**config.mk**
```make
export PLATFORM = ihp-sg13g2
export DESIGN_NAME = prod_accumulator_flat
export DESIGN_NICKNAME = d
export VERILOG_FILES = /design/src/rtl/prod_accumulator_if.sv /design/src/rtl/prod_accumulator.sv /design/src/flat_wrapper.sv
export SDC_FILE = /design/constraint.sdc
export NUM_CORES = 1
export LEC_CHECK = 0
export ABC_AREA = 0
export BUFFER_PORTS_ARGS = -buffer_cell sg13g2_buf_2
export CORE_ASPECT_RATIO = 0.5
export CORE_MARGIN = 22
export CORE_UTILIZATION = 50
export DETAILED_ROUTE_END_ITERATION = 12
export HOLD_SLACK_MARGIN = 0.06
export PLACE_DENSITY_LB_ADDON = 0.08
export REMOVE_ABC_BUFFERS = 1
export SYNTH_ARGS = -nofsm -noshare
export SYNTH_HDL_FRONTEND = slang
export SYNTH_SLANG_ARGS = --single-unit
```
**constraint.sdc**
```tcl
create_clock -name clk -period 6.3 [get_ports clk]
set_clock_uncertainty 0.1 [all_clocks]
set_input_delay 0 -clock clk [delete_from_list [all_inputs] [get_ports clk]]
set_output_delay 0 -clock clk [all_outputs]
set_load 0.05 [all_outputs]
```
**src/rtl/prod_accumulator_if.sv**
```systemverilog
// Stream bundle between the multiplier, the product accumulator and its consumer.
// The master side drives products and accepts sums; the slave side is the accumulator.
interface prod_accumulator_if #(
  parameter int PW = 32,
  parameter int AW = 40
);
  logic [PW-1:0] prod;
  logic          in_valid;
  logic          in_ready;
  logic          clear;
  logic [AW-1:0] sum;
  logic          ovf;
  logic          out_valid;
  logic          out_ready;
  logic [7:0]    count;

  modport master (
    output prod, in_valid, clear, out_ready,
    input  in_ready, sum, ovf, out_valid, count
  );

  modport slave (
    input  prod, in_valid, clear, out_ready,
    output in_ready, sum, ovf, out_valid, count
  );
endinterface

```
**src/rtl/prod_accumulator.sv**
```systemverilog
// Sums LEN consecutive unsigned products into one saturating frame sum and holds it
// with a sticky overflow flag until the consumer takes it.
module prod_accumulator #(
  parameter int PW  = 32,
  parameter int AW  = 40,
  parameter int LEN = 4
) (
  input logic clk,
  input logic reset,
  prod_accumulator_if.slave bus
);
  typedef enum logic [1:0] {
    IDLE = 2'd0,
    ACC  = 2'd1,
    DONE = 2'd2
  } state_t;

  localparam logic [7:0] LEN_C = 8'(LEN);

  state_t        state, state_d;
  logic [AW-1:0] acc, acc_d;
  logic [7:0]    count, count_d;
  logic          ovf, ovf_d;
  logic [AW:0]   add_full;
  logic          beat_in;
  logic          beat_out;

  // One guard bit above the accumulator exposes the carry that triggers saturation.
  assign add_full = {1'b0, acc} + {{(AW + 1 - PW){1'b0}}, bus.prod};

  assign bus.in_ready  = (state != DONE) && !bus.clear;
  assign bus.out_valid = (state == DONE);
  assign bus.sum       = acc;
  assign bus.ovf       = ovf;
  assign bus.count     = count;

  assign beat_in  = bus.in_valid & bus.in_ready;
  assign beat_out = bus.out_valid & bus.out_ready;

  always_ff @(posedge clk or posedge reset) begin
    if (reset) begin
      state <= IDLE;
      acc   <= '0;
      count <= '0;
      ovf   <= 1'b0;
    end else begin
      state <= state_d;
      acc   <= acc_d;
      count <= count_d;
      ovf   <= ovf_d;
    end
  end

  // clear outranks everything, including an output beat completing in DONE.
  always_comb begin
    state_d = state;
    acc_d   = acc;
    count_d = count;
    ovf_d   = ovf;
    if (bus.clear) begin
      state_d = IDLE;
      acc_d   = '0;
      count_d = '0;
      ovf_d   = 1'b0;
    end else begin
      case (state)
        IDLE: begin
          if (beat_in) begin
            acc_d   = AW'(bus.prod);
            count_d = 8'd1;
            ovf_d   = 1'b0;
            state_d = (LEN_C == 8'd1) ? DONE : ACC;
          end
        end
        ACC: begin
          if (beat_in) begin
            count_d = count + 8'd1;
            if (add_full[AW]) begin
              acc_d = '1;
              ovf_d = 1'b1;
            end else begin
              acc_d = add_full[AW-1:0];
            end
            if (count_d == LEN_C) begin
              state_d = DONE;
            end
          end
        end
        DONE: begin
          if (beat_out) begin
            acc_d   = '0;
            count_d = '0;
            ovf_d   = 1'b0;
            state_d = IDLE;
          end
        end
        default: begin
          state_d = IDLE;
        end
      endcase
    end
  end
endmodule

```
**src/flat_wrapper.sv**
```systemverilog
// flat-port wrapper written by rule: the top's interface ports become plain ports
module prod_accumulator_flat 
#(
  parameter int PW  = 32,
  parameter int AW  = 40,
  parameter int LEN = 4
)
  (clk, reset, bus_prod, bus_in_valid, bus_clear, bus_out_ready, bus_in_ready, bus_sum, bus_ovf, bus_out_valid, bus_count);
  prod_accumulator_if #(.PW(PW), .AW(AW)) bus_i ();
  input logic clk;
  input logic reset;
  input wire logic [$bits(bus_i.prod)-1:0] bus_prod;
  input wire logic [$bits(bus_i.in_valid)-1:0] bus_in_valid;
  input wire logic [$bits(bus_i.clear)-1:0] bus_clear;
  input wire logic [$bits(bus_i.out_ready)-1:0] bus_out_ready;
  output wire logic [$bits(bus_i.in_ready)-1:0] bus_in_ready;
  output wire logic [$bits(bus_i.sum)-1:0] bus_sum;
  output wire logic [$bits(bus_i.ovf)-1:0] bus_ovf;
  output wire logic [$bits(bus_i.out_valid)-1:0] bus_out_valid;
  output wire logic [$bits(bus_i.count)-1:0] bus_count;
  assign bus_i.prod = bus_prod;
  assign bus_i.in_valid = bus_in_valid;
  assign bus_i.clear = bus_clear;
  assign bus_i.out_ready = bus_out_ready;
  assign bus_in_ready = bus_i.in_ready;
  assign bus_sum = bus_i.sum;
  assign bus_ovf = bus_i.ovf;
  assign bus_out_valid = bus_i.out_valid;
  assign bus_count = bus_i.count;
  prod_accumulator #(.PW(PW), .AW(AW), .LEN(LEN)) u_core (.clk(clk), .reset(reset), .bus(bus_i));
endmodule
```
**ihp-sg13g2_excerpts/config.mk**
```make
# Some lines of ihp-sg13g2/config.mk
# A value set with ?= is a default, which the design's own settings replace.
export DONT_USE_CELLS += \
sg13g2_lgcp_1 \
sg13g2_sighold \
sg13g2_slgcp_1 \
sg13g2_dfrbp_2
export IO_PLACER_V ?= Metal2
export IO_PLACER_H ?= Metal3
export MIN_ROUTING_LAYER    ?= Metal2
export MAX_ROUTING_LAYER    ?= Metal5
```
**ihp-sg13g2_excerpts/tech.lef**
```lef
# Some lines of ihp-sg13g2/lef/sg13g2_tech.lef
LAYER Metal2
  TYPE ROUTING ;
  DIRECTION VERTICAL ;
  PITCH 0.48 ;
  WIDTH 0.20 ;
END Metal2
LAYER Metal3
  TYPE ROUTING ;
  DIRECTION HORIZONTAL ;
  PITCH 0.42 ;
  WIDTH 0.20 ;
END Metal3
LAYER Metal4
  TYPE ROUTING ;
  DIRECTION VERTICAL ;
  PITCH 0.48 ;
  WIDTH 0.20 ;
END Metal4
LAYER Metal5
  TYPE ROUTING ;
  DIRECTION HORIZONTAL ;
  PITCH 0.42 ;
  WIDTH 0.20 ;
END Metal5
# Some lines of ihp-sg13g2/lef/sg13g2_stdcell.lef
SITE CoreSite
  CLASS CORE ;
  SIZE 0.48 BY 3.78 ;
END CoreSite
```
**ihp-sg13g2_excerpts/setRC.tcl**
```tcl
# Some lines of ihp-sg13g2/setRC.tcl
# Resistance in kohm and capacitance in pF, per um of wire. Final timing uses extracted values instead.
set_layer_rc -layer Metal2 -resistance 2.53519E-03 -capacitance 1.69121E-04
set_layer_rc -layer Metal3 -resistance 1.54329E-03 -capacitance 1.82832E-04
set_layer_rc -layer Metal4 -resistance 6.31424E-04 -capacitance 1.66454E-04
set_layer_rc -layer Metal5 -resistance 6.84051E-04 -capacitance 8.57431E-05
set_wire_rc -signal -resistance 2.07259E-03 -capacitance 1.73072E-04
set_wire_rc -clock -resistance 2.48603E-03 -capacitance 1.44812E-04
```
**ihp-sg13g2_excerpts/cells.lib**
```liberty
/* Excerpt of the cell library that the flow read, with its values unchanged. It holds, for a
   selection of cell families, the type with the most instances after synthesis of the first run. It
   also covers part of the worst setup path after synthesis of the first run. Delay tables are given
   for some arcs of that path, cut to the rows and columns near its slews and loads. Where several
   tables fit an arc's edges, the slowest sets its delay; tables that set no delay on this path are
   left out. Other cells, attributes and tables are omitted. */
/* ihp-sg13g2/lib/sg13g2_stdcell_typ_1p20V_25C.lib */
library (sg13g2_stdcell_typ_1p20V_25C) {
  delay_model : table_lookup;
  capacitive_load_unit (1,pf);
  leakage_power_unit : "1pW";
  time_unit : "1ns";
  voltage_unit : "1V";
  nom_temperature : 25;
  nom_voltage : 1.2;
  operating_conditions (sg13g2_stdcell_typ_1p20V_25C) {
    process : 1;
    temperature : 25;
    voltage : 1.2;
  }
  lu_table_template (TIMING_DELAY_7x7ds1) {
    variable_1 : input_net_transition;
    variable_2 : total_output_net_capacitance;
  }
  cell (sg13g2_a21oi_1) {
    area : 9.072;
    cell_leakage_power : 114.477;
    pin (Y) {
      direction : "output";
      function : "!((A1*A2)+B1)";
      max_capacitance : 0.3;
    }
    pin (A1) {
      direction : "input";
      capacitance : 0.00301392;
      rise_capacitance : 0.00298592;
      fall_capacitance : 0.00304192;
    }
    pin (A2) {
      direction : "input";
      capacitance : 0.00304949;
      rise_capacitance : 0.00309582;
      fall_capacitance : 0.00300316;
    }
    pin (B1) {
      direction : "input";
      capacitance : 0.00287829;
      rise_capacitance : 0.0029488;
      fall_capacitance : 0.00280779;
    }
  }
  cell (sg13g2_a221oi_1) {
    area : 14.5152;
    pin (Y) {
      direction : "output";
      function : "!((A1*A2)+(B1*B2)+C1)";
      max_capacitance : 0.3;
      timing () {
        related_pin : "A2";
        timing_sense : negative_unate;
        timing_type : combinational;
        when : "(A1 * B1 * !B2 * !C1)";
        cell_rise (TIMING_DELAY_7x7ds1) {
          index_1 ("0.0186, 0.0966, 0.174");
          index_2 ("0.001, 0.0234");
          values ( \
            "0.118621, 0.318279", \
            "0.148888, 0.349803", \
            "0.16945, 0.373222" \
          );
        }
      }
    }
    pin (A1) {
      direction : "input";
      capacitance : 0.00296655;
      rise_capacitance : 0.00294125;
      fall_capacitance : 0.00299185;
    }
    pin (A2) {
      direction : "input";
      capacitance : 0.00300247;
      rise_capacitance : 0.00305076;
      fall_capacitance : 0.00295419;
    }
    pin (B1) {
      direction : "input";
      capacitance : 0.00292453;
      rise_capacitance : 0.00291621;
      fall_capacitance : 0.00293285;
    }
    pin (B2) {
      direction : "input";
      capacitance : 0.00302059;
      rise_capacitance : 0.00308525;
      fall_capacitance : 0.00295594;
    }
    pin (C1) {
      direction : "input";
      capacitance : 0.0028559;
      rise_capacitance : 0.00293337;
      fall_capacitance : 0.00277843;
    }
  }
  cell (sg13g2_buf_16) {
    area : 45.36;
    pin (X) {
      direction : "output";
      function : "A";
      max_capacitance : 4.8;
      timing () {
        related_pin : "A";
        timing_sense : positive_unate;
        timing_type : combinational;
        cell_rise (TIMING_DELAY_7x7ds1) {
          index_1 ("0.174, 0.3294");
          index_2 ("0.001, 0.3744");
          values ( \
            "0.118026, 0.195208", \
            "0.153532, 0.234971" \
          );
        }
      }
    }
    pin (A) {
      direction : "input";
      capacitance : 0.0170499;
      rise_capacitance : 0.0173358;
      fall_capacitance : 0.016764;
    }
  }
  cell (sg13g2_dfrbpq_1) {
    area : 48.9888;
    cell_leakage_power : 510.516;
    pin (Q) {
      direction : "output";
      function : "IQ";
      max_capacitance : 0.3;
      timing () {
        related_pin : "CLK";
        timing_sense : non_unate;
        timing_type : rising_edge;
        cell_rise (TIMING_DELAY_7x7ds1) {
          index_1 ("0.0186, 0.0966, 0.174");
          index_2 ("0.039, 0.0648, 0.108");
          values ( \
            "0.264872, 0.336742, 0.456284", \
            "0.303134, 0.374646, 0.494267", \
            "0.328671, 0.400172, 0.519756" \
          );
        }
      }
    }
    pin (CLK) {
      direction : "input";
      capacitance : 0.00276968;
      rise_capacitance : 0.00296935;
      fall_capacitance : 0.00253673;
    }
    pin (D) {
      direction : "input";
      capacitance : 0.00141962;
      rise_capacitance : 0.00140953;
      fall_capacitance : 0.00142972;
    }
    pin (RESET_B) {
      direction : "input";
      capacitance : 0.00508666;
      rise_capacitance : 0.00509659;
      fall_capacitance : 0.00507838;
    }
    ff (IQ,IQN) {
      clear : "RESET_B'";
      clocked_on : "CLK";
      next_state : "D";
    }
  }
  cell (sg13g2_nand2_1) {
    area : 7.2576;
    cell_leakage_power : 81.2456;
    pin (Y) {
      direction : "output";
      function : "!(A*B)";
      max_capacitance : 0.3;
    }
    pin (A) {
      direction : "input";
      capacitance : 0.00288593;
      rise_capacitance : 0.00292764;
      fall_capacitance : 0.00284422;
    }
    pin (B) {
      direction : "input";
      capacitance : 0.00297812;
      rise_capacitance : 0.00309603;
      fall_capacitance : 0.0028602;
    }
  }
  cell (sg13g2_nand4_1) {
    area : 10.8864;
    pin (Y) {
      direction : "output";
      function : "!(A*B*C*D)";
      max_capacitance : 0.3;
      timing () {
        related_pin : "D";
        timing_sense : negative_unate;
        timing_type : combinational;
        cell_fall (TIMING_DELAY_7x7ds1) {
          index_1 ("0.174, 0.3294, 0.6408");
          index_2 ("0.001, 0.0234");
          values ( \
            "0.1265, 0.313436", \
            "0.15249, 0.354015", \
            "0.187634, 0.422377" \
          );
        }
      }
    }
    pin (A) {
      direction : "input";
      capacitance : 0.00287103;
      rise_capacitance : 0.00290247;
      fall_capacitance : 0.00283958;
    }
    pin (B) {
      direction : "input";
      capacitance : 0.00301034;
      rise_capacitance : 0.00310698;
      fall_capacitance : 0.00291369;
    }
    pin (C) {
      direction : "input";
      capacitance : 0.00302907;
      rise_capacitance : 0.00313842;
      fall_capacitance : 0.00291972;
    }
    pin (D) {
      direction : "input";
      capacitance : 0.00299934;
      rise_capacitance : 0.00312127;
      fall_capacitance : 0.00287742;
    }
  }
  cell (sg13g2_nor2_1) {
    area : 7.2576;
    cell_leakage_power : 82.9235;
    pin (Y) {
      direction : "output";
      function : "!(A+B)";
      max_capacitance : 0.3;
    }
    pin (A) {
      direction : "input";
      capacitance : 0.00304068;
      rise_capacitance : 0.00301218;
      fall_capacitance : 0.00306918;
    }
    pin (B) {
      direction : "input";
      capacitance : 0.00291906;
      rise_capacitance : 0.00299277;
      fall_capacitance : 0.00284534;
    }
  }
  cell (sg13g2_nor4_2) {
    area : 21.7728;
    pin (Y) {
      direction : "output";
      function : "!(A+B+C+D)";
      max_capacitance : 0.6;
      timing () {
        related_pin : "A";
        timing_sense : negative_unate;
        timing_type : combinational;
        cell_rise (TIMING_DELAY_7x7ds1) {
          index_1 ("0.0186, 0.0966");
          index_2 ("0.001, 0.0468");
          values ( \
            "0.111204, 0.386114", \
            "0.13666, 0.41212" \
          );
        }
      }
    }
    pin (A) {
      direction : "input";
      capacitance : 0.00575888;
      rise_capacitance : 0.00569235;
      fall_capacitance : 0.0058254;
    }
    pin (B) {
      direction : "input";
      capacitance : 0.00571716;
      rise_capacitance : 0.00569981;
      fall_capacitance : 0.0057345;
    }
    pin (C) {
      direction : "input";
      capacitance : 0.00567206;
      rise_capacitance : 0.00570015;
      fall_capacitance : 0.00564397;
    }
    pin (D) {
      direction : "input";
      capacitance : 0.00553397;
      rise_capacitance : 0.00571868;
      fall_capacitance : 0.00534926;
    }
  }
  cell (sg13g2_o21ai_1) {
    area : 9.072;
    cell_leakage_power : 126.64;
    pin (Y) {
      direction : "output";
      function : "!((A1+A2)*B1)";
      max_capacitance : 0.3;
    }
    pin (A1) {
      direction : "input";
      capacitance : 0.00337155;
      rise_capacitance : 0.00346418;
      fall_capacitance : 0.00327892;
    }
    pin (A2) {
      direction : "input";
      capacitance : 0.0033406;
      rise_capacitance : 0.00352754;
      fall_capacitance : 0.00315366;
    }
    pin (B1) {
      direction : "input";
      capacitance : 0.00320963;
      rise_capacitance : 0.00329962;
      fall_capacitance : 0.00311964;
    }
  }
  cell (sg13g2_xnor2_1) {
    area : 14.5152;
    pin (Y) {
      direction : "output";
      function : "!(A^B)";
      max_capacitance : 0.3;
      timing () {
        related_pin : "A";
        timing_sense : non_unate;
        timing_type : combinational;
        cell_fall (TIMING_DELAY_7x7ds1) {
          index_1 ("0.0186, 0.0966");
          index_2 ("0.001, 0.0234");
          values ( \
            "0.0484446, 0.143705", \
            "0.0771565, 0.180533" \
          );
        }
      }
    }
    pin (A) {
      direction : "input";
      capacitance : 0.00562179;
      rise_capacitance : 0.00565498;
      fall_capacitance : 0.0055886;
    }
    pin (B) {
      direction : "input";
      capacitance : 0.00508831;
      rise_capacitance : 0.00510961;
      fall_capacitance : 0.00506701;
    }
  }
}
```
# Use of the excerpt's cells after synthesis of the first run
# synth_cell_usage
cell_type,n,total_area_um2
a21oi_1,93,843.7
o21ai_1,93,843.7
nand2_1,74,537.1
nor2_1,68,493.5
dfrbpq_1,51,2498.4
a221oi_1,21,304.8
xnor2_1,19,275.8
nand4_1,18,196.0
nor4_2,6,130.6
buf_16,1,45.4
other types (25),331,3417.6
all cells,775,9586.6

# Cell delays on the worst setup path before layout of the first run
# No wires, ideal clock.
# synth_launch
kind,reg2reg
launch_clk_at_ns,0.0000
# synth_arcs
cell_type,arc,edges,input_slew_ns,output_load_pF,arc_delay_ns,out_arrival_ns
dfrbpq_1,CLK->Q,rise->rise,0.0000,0.0673,0.3347,0.3347
buf_16,A->X,rise->rise,0.2792,0.0325,0.1488,0.4836
xnor2_1,A->Y,rise->fall,0.0344,0.0116,0.1003,0.5839
nor4_2,A->Y,fall->rise,0.0878,0.0092,0.1834,0.7672
a221oi_1,A2->Y,rise->fall,0.1427,0.0052,0.1232,0.8904
a21o_1,A1->X,fall->fall,0.0947,0.0058,0.1351,1.0255
a22oi_1,B1->Y,fall->rise,0.0364,0.0148,0.1461,1.1716
a221oi_1,A2->Y,rise->fall,0.1626,0.0036,0.1214,1.2930
buf_4,A->X,fall->fall,0.0846,0.0201,0.1075,1.4005
nor4_2,B->Y,fall->rise,0.0324,0.0211,0.2314,1.6319
nand4_1,D->Y,rise->fall,0.2381,0.0036,0.1591,1.7910
buf_4,A->X,fall->fall,0.0907,0.0202,0.1105,1.9015
a21o_1,A1->X,fall->fall,0.0326,0.0030,0.1030,2.0045
a221oi_1,A2->Y,fall->rise,0.0279,0.0027,0.1374,2.1418
a21o_1,B1->X,rise->rise,0.1039,0.0014,0.0902,2.2321
# synth_capture
arrival_ns,2.2321
t_required_ns,6.0812
slack_ns,3.8492

==> out/metrics.yaml, run 1 <==
dp_cells: 837
cts.sinks: 51
wl_metal2_mm: 12.1
gp_congestion: 0.537
grt_use_total_pct: 9.36
drt_iter0_markers: 275
yosys.area_share.simple_pct: 29.6
ant_nets: 0
maxClockFrequency_mhz: 306
rows: 25
synth.area.mux_share_pct: 1.32
hold_violations: 0
critPathMaxStageDelay_ps: 500
critPathMaxFanout: 8
tightest_slew_ps: 588
start_kind: "input pin"
drt_wl_total_mm: 24.3
cts_max_level: 3
fp.dieArea_um2: 34000
drc: 0
crit_path_end_kind: "flip-flop"
clock_latency_ps: 190
irDropWorstVdd_v: 0.00139
fin_crit_sh_pct: 51.8
syn_area_um2: 9590
drv.max_cap_violation_count: 0
whs_ps: 78.3
crit_arrival_ps: 3230
setup_viol: 0
diodes: 0
die_y_um: 142
post-cts-setup-buffers: 0
drtPass1Iterations: 5
boundaryPins: 88
vias_per_cell: 6.63
synth_warnings: 1
slew_violations: 0
syn2layout_area_growth_pct: 10.8
final_layout_size_suffix_gt1_share_pct: 11.9
tns_ps: 0
metal4WireLength_um: 842
final_nets: 915
taps: 0
final_cell_count_no_fill: 881
numCtsBuffers: 9
status: "completed"
grt_pass1_wl_mm: 37.4
ys_types: 35
syn-instance-count: 775
utilization_pct: 57.5
synth-xor-area-share_pct: 5.91
cp_cell_sequence: "dlygate4sd3_1 > buf_2 > nor2_1 > o21ai_1 > a21o_1 > a221oi_1 > a22oi_1 > a221oi_1 > or4_1 > nand2_1 > buf_1 > o21ai_1 > a21oi_1 > a21o_1"
layout_common_cells: "a21oi_1, o21ai_1, buf_2"
grt_pass1_vias: 5766
crit_buf_inv: 3
wl_metal3_mm: 11.4
grt_overflow: 0
worstSetupPathType: "input pin to flip-flop"
ys_ff_latch: 51
slew-limit-headroom_pct: 76.6
portBuffers: 87
core_um2: 18500
fin_crit_ps: 3260
synth_compound_gate_area_share_pct: 25.9
cts_resized: 0
pwr_density_cell_nw_per_um2: 88.0
start_util_pct: 51.9
rsz0062_at_grt: "no"
synth_comb_area_leader: "simple AND/OR/NAND/NOR gates"
vias: 5843
cts_root_buffer: "buf_8"
pre_cts_ws_ps: 3100
worst_path_max_delay_cell: "a221oi_1"
synth_area_per_cell_um2: 12.4
min_path_type: "input pin to flip-flop"
cts_tree: "built"
crit_required_ps: 6270
drv_fanout: 0
path_clk_slew_ps: 30
grt_max_degree: 9
dp_hpwl_mm: 19.0
p_leak_uw: 0.532
antenna_found_initial: 0
die_x_um: 240
wl_per_cell_um: 27.6
finalWorstSetupSlack_ps: 3040
synth-seq-area-share_pct: 26.1
path_delay_family: "compound AO/OA/AOI/OAI gates"
cts_buffer_depth: 2
==> per-stage QoR <==
step                power, uW  instance area (um^2)
floorplan                 641                  8740
global route              971                 10600
CTS                       934                 10600
finish                    935                 10600
detailed placement        721                  9890
global placement          719                  9890
==> state kept, by name, summed over array words and instances, names as in the netlist <==
register          flops
u_core.bus.sum       40
u_core.bus.count      8
u_core.state          2
u_core.bus.ovf        1
==> what timing repair did <==
item / CTS / global route
setup endpoints to repair: 0 / 0
hold buffers: 30 / 0
hold endpoints to repair: 33 / 0
==> layout make-up <==
type | count | area [um^2]
sequential | 51 | 2500
clock buffer | 9 | 212
clock inverter | 5 | 27.2
timing repair buffer | 167 | 1640
multi-input combinational | 606 | 6010
inverter | 43 | 234
fill | 1113 | 7840
==> final timing paths <==
kind | startpoint | end | slack, ps | cells past startpoint
max | bus_prod[5] | u_core.bus.sum[6] | 3040 | 14
min | bus_prod[17] | u_core.bus.sum[17] | 80 | 4
max reg2reg | u_core.bus.sum[5] | u_core.bus.sum[6] | 3090 | 12
min reg2reg | u_core.bus.ovf | u_core.bus.ovf | 180 | 2
max in group asynchronous | reset | u_core.bus.sum[20] | 4890 | 6
min in group asynchronous | reset | u_core.bus.count[6] | 340 | 3
==> cell usage after synthesis (all sizes together) <==
library cell / number / area share [%]
and3: 5 / 0.66
a21oi: 93 / 8.8
nand3: 30 / 2.8
nor3: 19 / 1.9
a21o: 23 / 3.0
a221oi: 21 / 3.2
nand2b: 15 / 1.4
or2: 14 / 1.3
or4: 4 / 0.61
and4: 4 / 0.61
nor2b: 8 / 0.76
buf: 74 / 8.7
xor2: 20 / 3.0
mux2: 7 / 1.3
or3: 10 / 1.3
dlygate4sd2: 1 / 0.15
nor2: 69 / 5.3
nand2: 75 / 5.7
nand4: 18 / 2.0
nand3b: 6 / 0.79
o21ai: 93 / 8.8
a22oi: 18 / 2.0
xnor2: 19 / 2.9
inv: 43 / 2.4
dfrbpq: 51 / 26
and2: 17 / 1.6
nor4: 18 / 2.7
==> tightest hold or removal path, cell delays in order <==
cell and delay, ps:
buf_2 70, inv_1 80, mux2_1 110, a221oi_1 60
==> cells by family after synthesis <==
| family | Yosys count |
|---|---|
| AOI/OAI and AO/OA | 248 |
| xor gates and xnor gates | 39 |
| buffers and inverters | 118 |
| DFF | 51 |
| muxes | 7 |
| and+or+nand+nor | 312 |
==> where the power goes <==
part / switching [uW] / internal [uW] / total [uW]
clock: 95.1 / 108 / 203
combinational: 157 / 95.4 / 253
sequential: 18.1 / 461 / 479
total: 270 / 664 / 935
==> routing by layer <==
layer | share of wire (%) | vias up | GRT usage (%)
Metal3 | 47 | 169 | 16.1
Metal5 | 0.26 | - | 0.0101
Metal4 | 3.5 | 9 | 0.0531
Metal2 | 50 | 2710 | 22.1
Metal1 | - | 2955 | -
Power figures use the tool's default switching activity.
==> run 2: changes to the inputs <==
clock period = 3.1 ns   (was 6.3 ns; I/O delays follow)
==> out/metrics.yaml, run 2 (synthesis gave the netlist of run 1 again) <==
utilization_pct: 57.7  # was 57.5%
cts.sinks: 51  # unchanged
cts_buffer_depth: 2  # unchanged
crit_required_ps: 3060  # was 6270 ps
grt_overflow: 0  # unchanged
worstSetupPathType: "input pin to flip-flop"  # unchanged
drt_wl_total_mm: 24.4  # was 24.3 mm
start_kind: "input pin"  # unchanged
fp.dieArea_um2: 34000  # unchanged
boundaryPins: 88  # unchanged
core_um2: 18500  # unchanged
numCtsBuffers: 9  # unchanged
drc: 0  # unchanged
multi_input_area_um2: 6010  # unchanged
maxClockFrequency_mhz: 360
drv.max_cap_violation_count: 0  # unchanged
seq_area_um2: 2500  # unchanged
setup_viol: 0  # unchanged
p_leak_uw: 0.529  # was 0.532 uW
path_clk_slew_ps: 30  # about the same
startpoint: "bus_prod[9]"  # was bus_prod[5]
diodes: 0  # unchanged
tightest_slew_ps: 419  # was 588 ps
finalWorstSetupSlack_ps: 321  # was 3040 ps
gp_congestion: 0.523  # was 0.537
drtPass1Iterations: 5  # unchanged
fin_crit_sh_pct: 89.7
antenna_found_initial: 0  # unchanged
final_nets: 918  # was 915
die_x_um: 240  # unchanged
drv_fanout: 0  # unchanged
slew_violations: 0  # unchanged
cts_max_level: 3  # unchanged
r2r-start: "u_core.bus.sum[9]"  # was u_core.bus.sum[5]
clock_latency_ps: 180  # was 190 ps
tns_ps: 0  # unchanged
status: "completed"  # unchanged
wl_metal2_mm: 12.0  # was 12.1 mm
grt_use_total_pct: 9.47  # was 9.36%
min_path_type: "input pin to flip-flop"  # unchanged
metal4WireLength_um: 708  # was 842 um
cts_root_buffer: "buf_8"  # unchanged
n_fill_cell: 1109  # was 1113
fin_crit_ps: 2780
final_layout_size_suffix_gt1_share_pct: 12.0  # was 11.9%
grt_pass1_wl_mm: 38.0  # was 37.4 mm
ff2ff_setup_slack_ps: 320  # was 3090 ps
wl_metal3_mm: 11.7  # was 11.4 mm
portBuffers: 87  # unchanged
grt_max_degree: 9  # unchanged
post-route-cell-area_um2: 10600  # about the same
slew-limit-headroom_pct: 83.3  # was 76.6%
vias_per_cell: 6.61  # was 6.63
crit_path_end: "u_core.bus.sum[22]"  # was u_core.bus.sum[6]
die_y_um: 142  # unchanged
irDropWorstVdd_v: 0.00547  # was 0.00139 V
crit_path_end_kind: "flip-flop"  # unchanged
layout_common_cells: "a21oi_1, o21ai_1, buf_2"  # unchanged
reg2regPathDepth: 12  # unchanged
ant_nets: 0  # unchanged
dp_hpwl_mm: 19.1  # was 19.0 mm
taps: 0  # unchanged
largest_register_ffs: 40  # unchanged
syn2layout_area_growth_pct: 11.0  # was 10.8%
pre_cts_ws_ps: 386  # was 3100 ps
rows: 25  # unchanged
pwr_density_cell_nw_per_um2: 177  # was 88.0 nW/um^2
vias: 5845  # was 5843
grt_pass1_vias: 5863  # was 5766
drt_iter0_markers: 380  # was 275
rsz0062_at_grt: "no"  # unchanged
critPathMaxFanout: 8  # unchanged
hold_violations: 0  # unchanged
start_util_pct: 51.9  # unchanged
whs_ps: 70.5  # was 78.3 ps
timing.rr.end: "u_core.bus.sum[22]"  # was u_core.bus.sum[6]
wl_per_cell_um: 27.6  # about the same
dpl_cell_area_um2: 9920  # was 9890 um^2
crit_arrival_ps: 2740  # was 3230 ps
cts_tree: "built"  # unchanged
==> run 2: power by group <==
group	internal, uW	switching (uW)	total (uW)
registers	936	37.0	973
logic	195	320	514
clock network	219	182	402
==> run 2: layer usage <==
| layer | vias up | track usage, % | part of all wire (%) |
|---|---|---|---|
| Metal2 | 2740 | 22.4 | 49 |
| Metal1 | 2962 | - | - |
| Metal3 | 137 | 16.2 | 48 |
| Metal4 | 6 | 0 | 2.9 |
| Metal5 | - | 0 | 0.078 |
==> run 2: how the worst min path moves through the flow <==
stage | from | end | cells after the start
3_5_place_dp | bus_clear | u_core.bus.count[4] | 2
5_1_grt | bus_prod[18] | u_core.bus.sum[18] | 4
3_3_place_gp | bus_clear | u_core.bus.count[4] | 2
2_1_floorplan | bus_clear | u_core.bus.count[0] | 1
6_report | bus_prod[18] | u_core.bus.sum[18] | 4
4_1_cts | bus_prod[8] | u_core.bus.sum[8] | 4
==> run 2: repair_timing <==
action                                 4_1_cts  5_1_grt
endpoints found under the hold margin       33        0
resized for setup                            0        0
setup buffers                                0        0
hold buffers                                30        0
==> run 2: final cells by class <==
type | instances | share of cell area, %
Timing Repair Buffer | 170 | 15.6
Multi-Input combinational cell | 606 | 56.4
Inverter | 43 | 2.20
Sequential cell | 51 | 23.5
Clock buffer | 9 | 1.99
Clock inverter | 5 | 0.256
==> run 2: through the flow <==
| step | std cells | total power, uW |
|---|---|---|
| after floorplan | 700 | 1300 |
| after global placement | 840 | 1460 |
| after detailed placement | 840 | 1470 |
| after CTS | 884 | 1890 |
| after global routing | 884 | 1970 |
| final | 884 | 1890 |
==> run 2: critical path, stage by stage <==
cell and delay (ps):
dlygate4sd3_1 360, buf_2 100, or2_1 120, a221oi_1 180, o21ai_1 160, a221oi_1 190, a22oi_1 240, a221oi_1 430
or4_1 340, nand2_1 100, buf_1 180, nor4_1 180, nand3b_1 110, o21ai_1 60
==> run 3: changes to the inputs <==
--- a/config.mk
+++ b/config.mk
@@ -16,2 +16,3 @@
 export REMOVE_ABC_BUFFERS = 1
+export SETUP_SLACK_MARGIN = 0.4
 export SYNTH_ARGS = -nofsm -noshare
--- a/constraint.sdc
+++ b/constraint.sdc
@@ -4,2 +4,2 @@
 set_output_delay 0 -clock clk [all_outputs]
-set_load 0.05 [all_outputs]
+set_load 0.02 [all_outputs]
==> out/metrics.yaml, run 3 (synthesis gave the netlist of run 1 again) <==
wl_per_cell_um: 27.5  # was 27.6 um
worstSetupPathType: "input pin to flip-flop"  # unchanged
die_y_um: 142  # unchanged
crit_arrival_ps: 2540  # was 2740 ps
largest_register_ffs: 40  # unchanged
pwr_density_cell_nw_per_um2: 173  # was 177 nW/um^2
gp_congestion: 0.523  # unchanged
hold_violations: 0  # unchanged
ant_nets: 0  # unchanged
top_usage_layer: "Metal2"  # unchanged
cts_max_level: 3  # unchanged
p_comb_share_pct: 25.8  # was 27.2%
start_kind: "input pin"  # unchanged
p_seq_share_pct: 52.5  # was 51.5%
fp.dieArea_um2: 34000  # unchanged
numCtsBuffers: 9  # unchanged
path_clk_slew_ps: 30  # about the same
metal4WireLength_um: 780  # was 708 um
cts_tree: "built"  # unchanged
dp_hpwl_mm: 19.1  # unchanged
portBuffers: 87  # unchanged
grt_use_total_pct: 9.47  # about the same
diodes: 0  # unchanged
drt_wl_total_mm: 24.5  # was 24.4 mm
post-route-cell-area_um2: 10700  # was 10600 um^2
swShare_pct: 27.1  # was 28.5%
finalWorstSetupSlack_ps: 528  # was 321 ps
slew_violations: 0  # unchanged
tns_ps: 0  # unchanged
utilization_pct: 58.0  # was 57.7%
drv.max_cap_violation_count: 0  # unchanged
wl_metal2_mm: 12.0  # about the same
crit_required_ps: 3070  # was 3060 ps
cts_buffer_depth: 2  # unchanged
min_path_type: "input pin to flip-flop"  # unchanged
maxClockFrequency_mhz: 389  # was 360 MHz
fin_crit_ps: 2570  # was 2780 ps
rows: 25  # unchanged
vias_per_cell: 6.57  # was 6.61
metal3_usage_pct: 16.2  # about the same
antenna_found_initial: 0  # unchanged
irDropWorstVdd_v: 0.00546  # was 0.00547 V
grt_max_degree: 9  # unchanged
clock_latency_ps: 180  # about the same
p_total_uw: 1850  # was 1890 uW
boundaryPins: 88  # unchanged
rsz0062_at_grt: "no"  # unchanged
taps: 0  # unchanged
grt_overflow: 0  # unchanged
tightest_slew_ps: 380  # was 419 ps
fin_crit_sh_pct: 83.0  # was 89.7%
critPathMaxFanout: 7  # was 8
p_int_uw: 1350  # about the same
p_clk_share_pct: 21.7  # was 21.3%
status: "completed"  # unchanged
dpl_cell_area_um2: 9920  # unchanged
start_util_pct: 51.9  # unchanged
core_um2: 18500  # unchanged
n_fill_cell: 1107  # was 1109
cts_root_buffer: "buf_8"  # unchanged
drt_iter0_markers: 422  # was 380
slew-limit-headroom_pct: 84.8  # was 83.3%
p_leak_uw: 0.526  # was 0.529 uW
drc: 0  # unchanged
pre_cts_ws_ps: 386  # unchanged
cts.sinks: 51  # unchanged
drv_fanout: 0  # unchanged
multi_input_area_um2: 6010  # about the same
setup_viol: 0  # unchanged
final_layout_size_suffix_gt1_share_pct: 12.2  # was 12.0%
seq_area_um2: 2500  # unchanged
die_x_um: 240  # unchanged
crit_path_end_kind: "flip-flop"  # unchanged
drtPass1Iterations: 5  # unchanged
wl_metal3_mm: 11.7  # about the same
syn2layout_area_growth_pct: 11.6  # was 11.0%
switching_power_uw: 502  # was 539 uW
grt_pass1_wl_mm: 38.0  # about the same
grt_pass1_vias: 5866  # was 5863
layout_common_cells: "a21oi_1, o21ai_1, buf_2"  # unchanged
final_nets: 925  # was 918
vias: 5855  # was 5845
use_metal4_pct: 0  # unchanged
grtUsagemetal2_pct: 22.4  # about the same
[run 3: cell types whose count changed in the layout (fill, tap and decap cells not counted), sizes merged]
| cell | before | now |
|---|---|---|
| buf | 149 | 156 |
[run 3: worst max-delay path: stages]
cell and delay, ps:
dlygate4sd3_1 370, buf_2 100, xnor2_1 130, nor4_2 210
a221oi_1 160, a21o_1 150, a22oi_1 170, a221oi_1 220
nor4_2 250, nand4_1 150, buf_1 220, a21o_1 150
a221oi_1 170, a21o_1 100
[run 3: worst paths after layout]
path	slack, ps	start	end	depth (start not counted)
worst max-delay path	530	bus_prod[16]	u_core.bus.sum[7]	14
worst min-delay path	70	bus_prod[18]	u_core.bus.sum[18]	4
worst max register to register	550	u_core.bus.sum[9]	u_core.bus.sum[22]	12
worst min register to register	210	u_core.bus.ovf	u_core.bus.ovf	2
max in group asynchronous	1870	reset	u_core.bus.sum[15]	5
min in group asynchronous	450	reset	u_core.state[1]	3
[run 3: cell type report]
type	instances	area share [%]
clock inverters	5	0.254
multi-input cells	606	56.2
flip-flops and latches	51	23.3
repair buffers	177	16.1
inverters	43	2.19
clock buffers	9	1.98
[run 3: what timing repair did]
action,CTS,global route
hold buffers,30,0
setup buffers,2,5
pin swaps,2,4
setup endpoints to repair,10,24
resized for setup,0,3
hold endpoints to repair,33,0
[run 3: per-stage QoR]
stage	std cells	hold WS, ps
final	891	72.0
after floorplan	700	-47.3
after CTS	886	62.6
after global routing	891	73.3
after detailed placement	840	44.9
after global placement	840	43.5
[run 3: metal layers]
layer   up-vias  share of wire, %
Metal1     2974                 -
Metal2     2724                49
Metal3      155                48
Metal4        2               3.2
Metal5        -             0.082
[run 3: power by group through the flow]
stage | Sequential, uW | Clock, uW | Combinational, uW
2_1_floorplan | 1000 | 0 | 263
3_3_place_gp | 980 | 0 | 443
3_5_place_dp | 982 | 0 | 446
4_1_cts | 973 | 409 | 473
5_1_grt | 977 | 437 | 524
6_report | 973 | 403 | 479
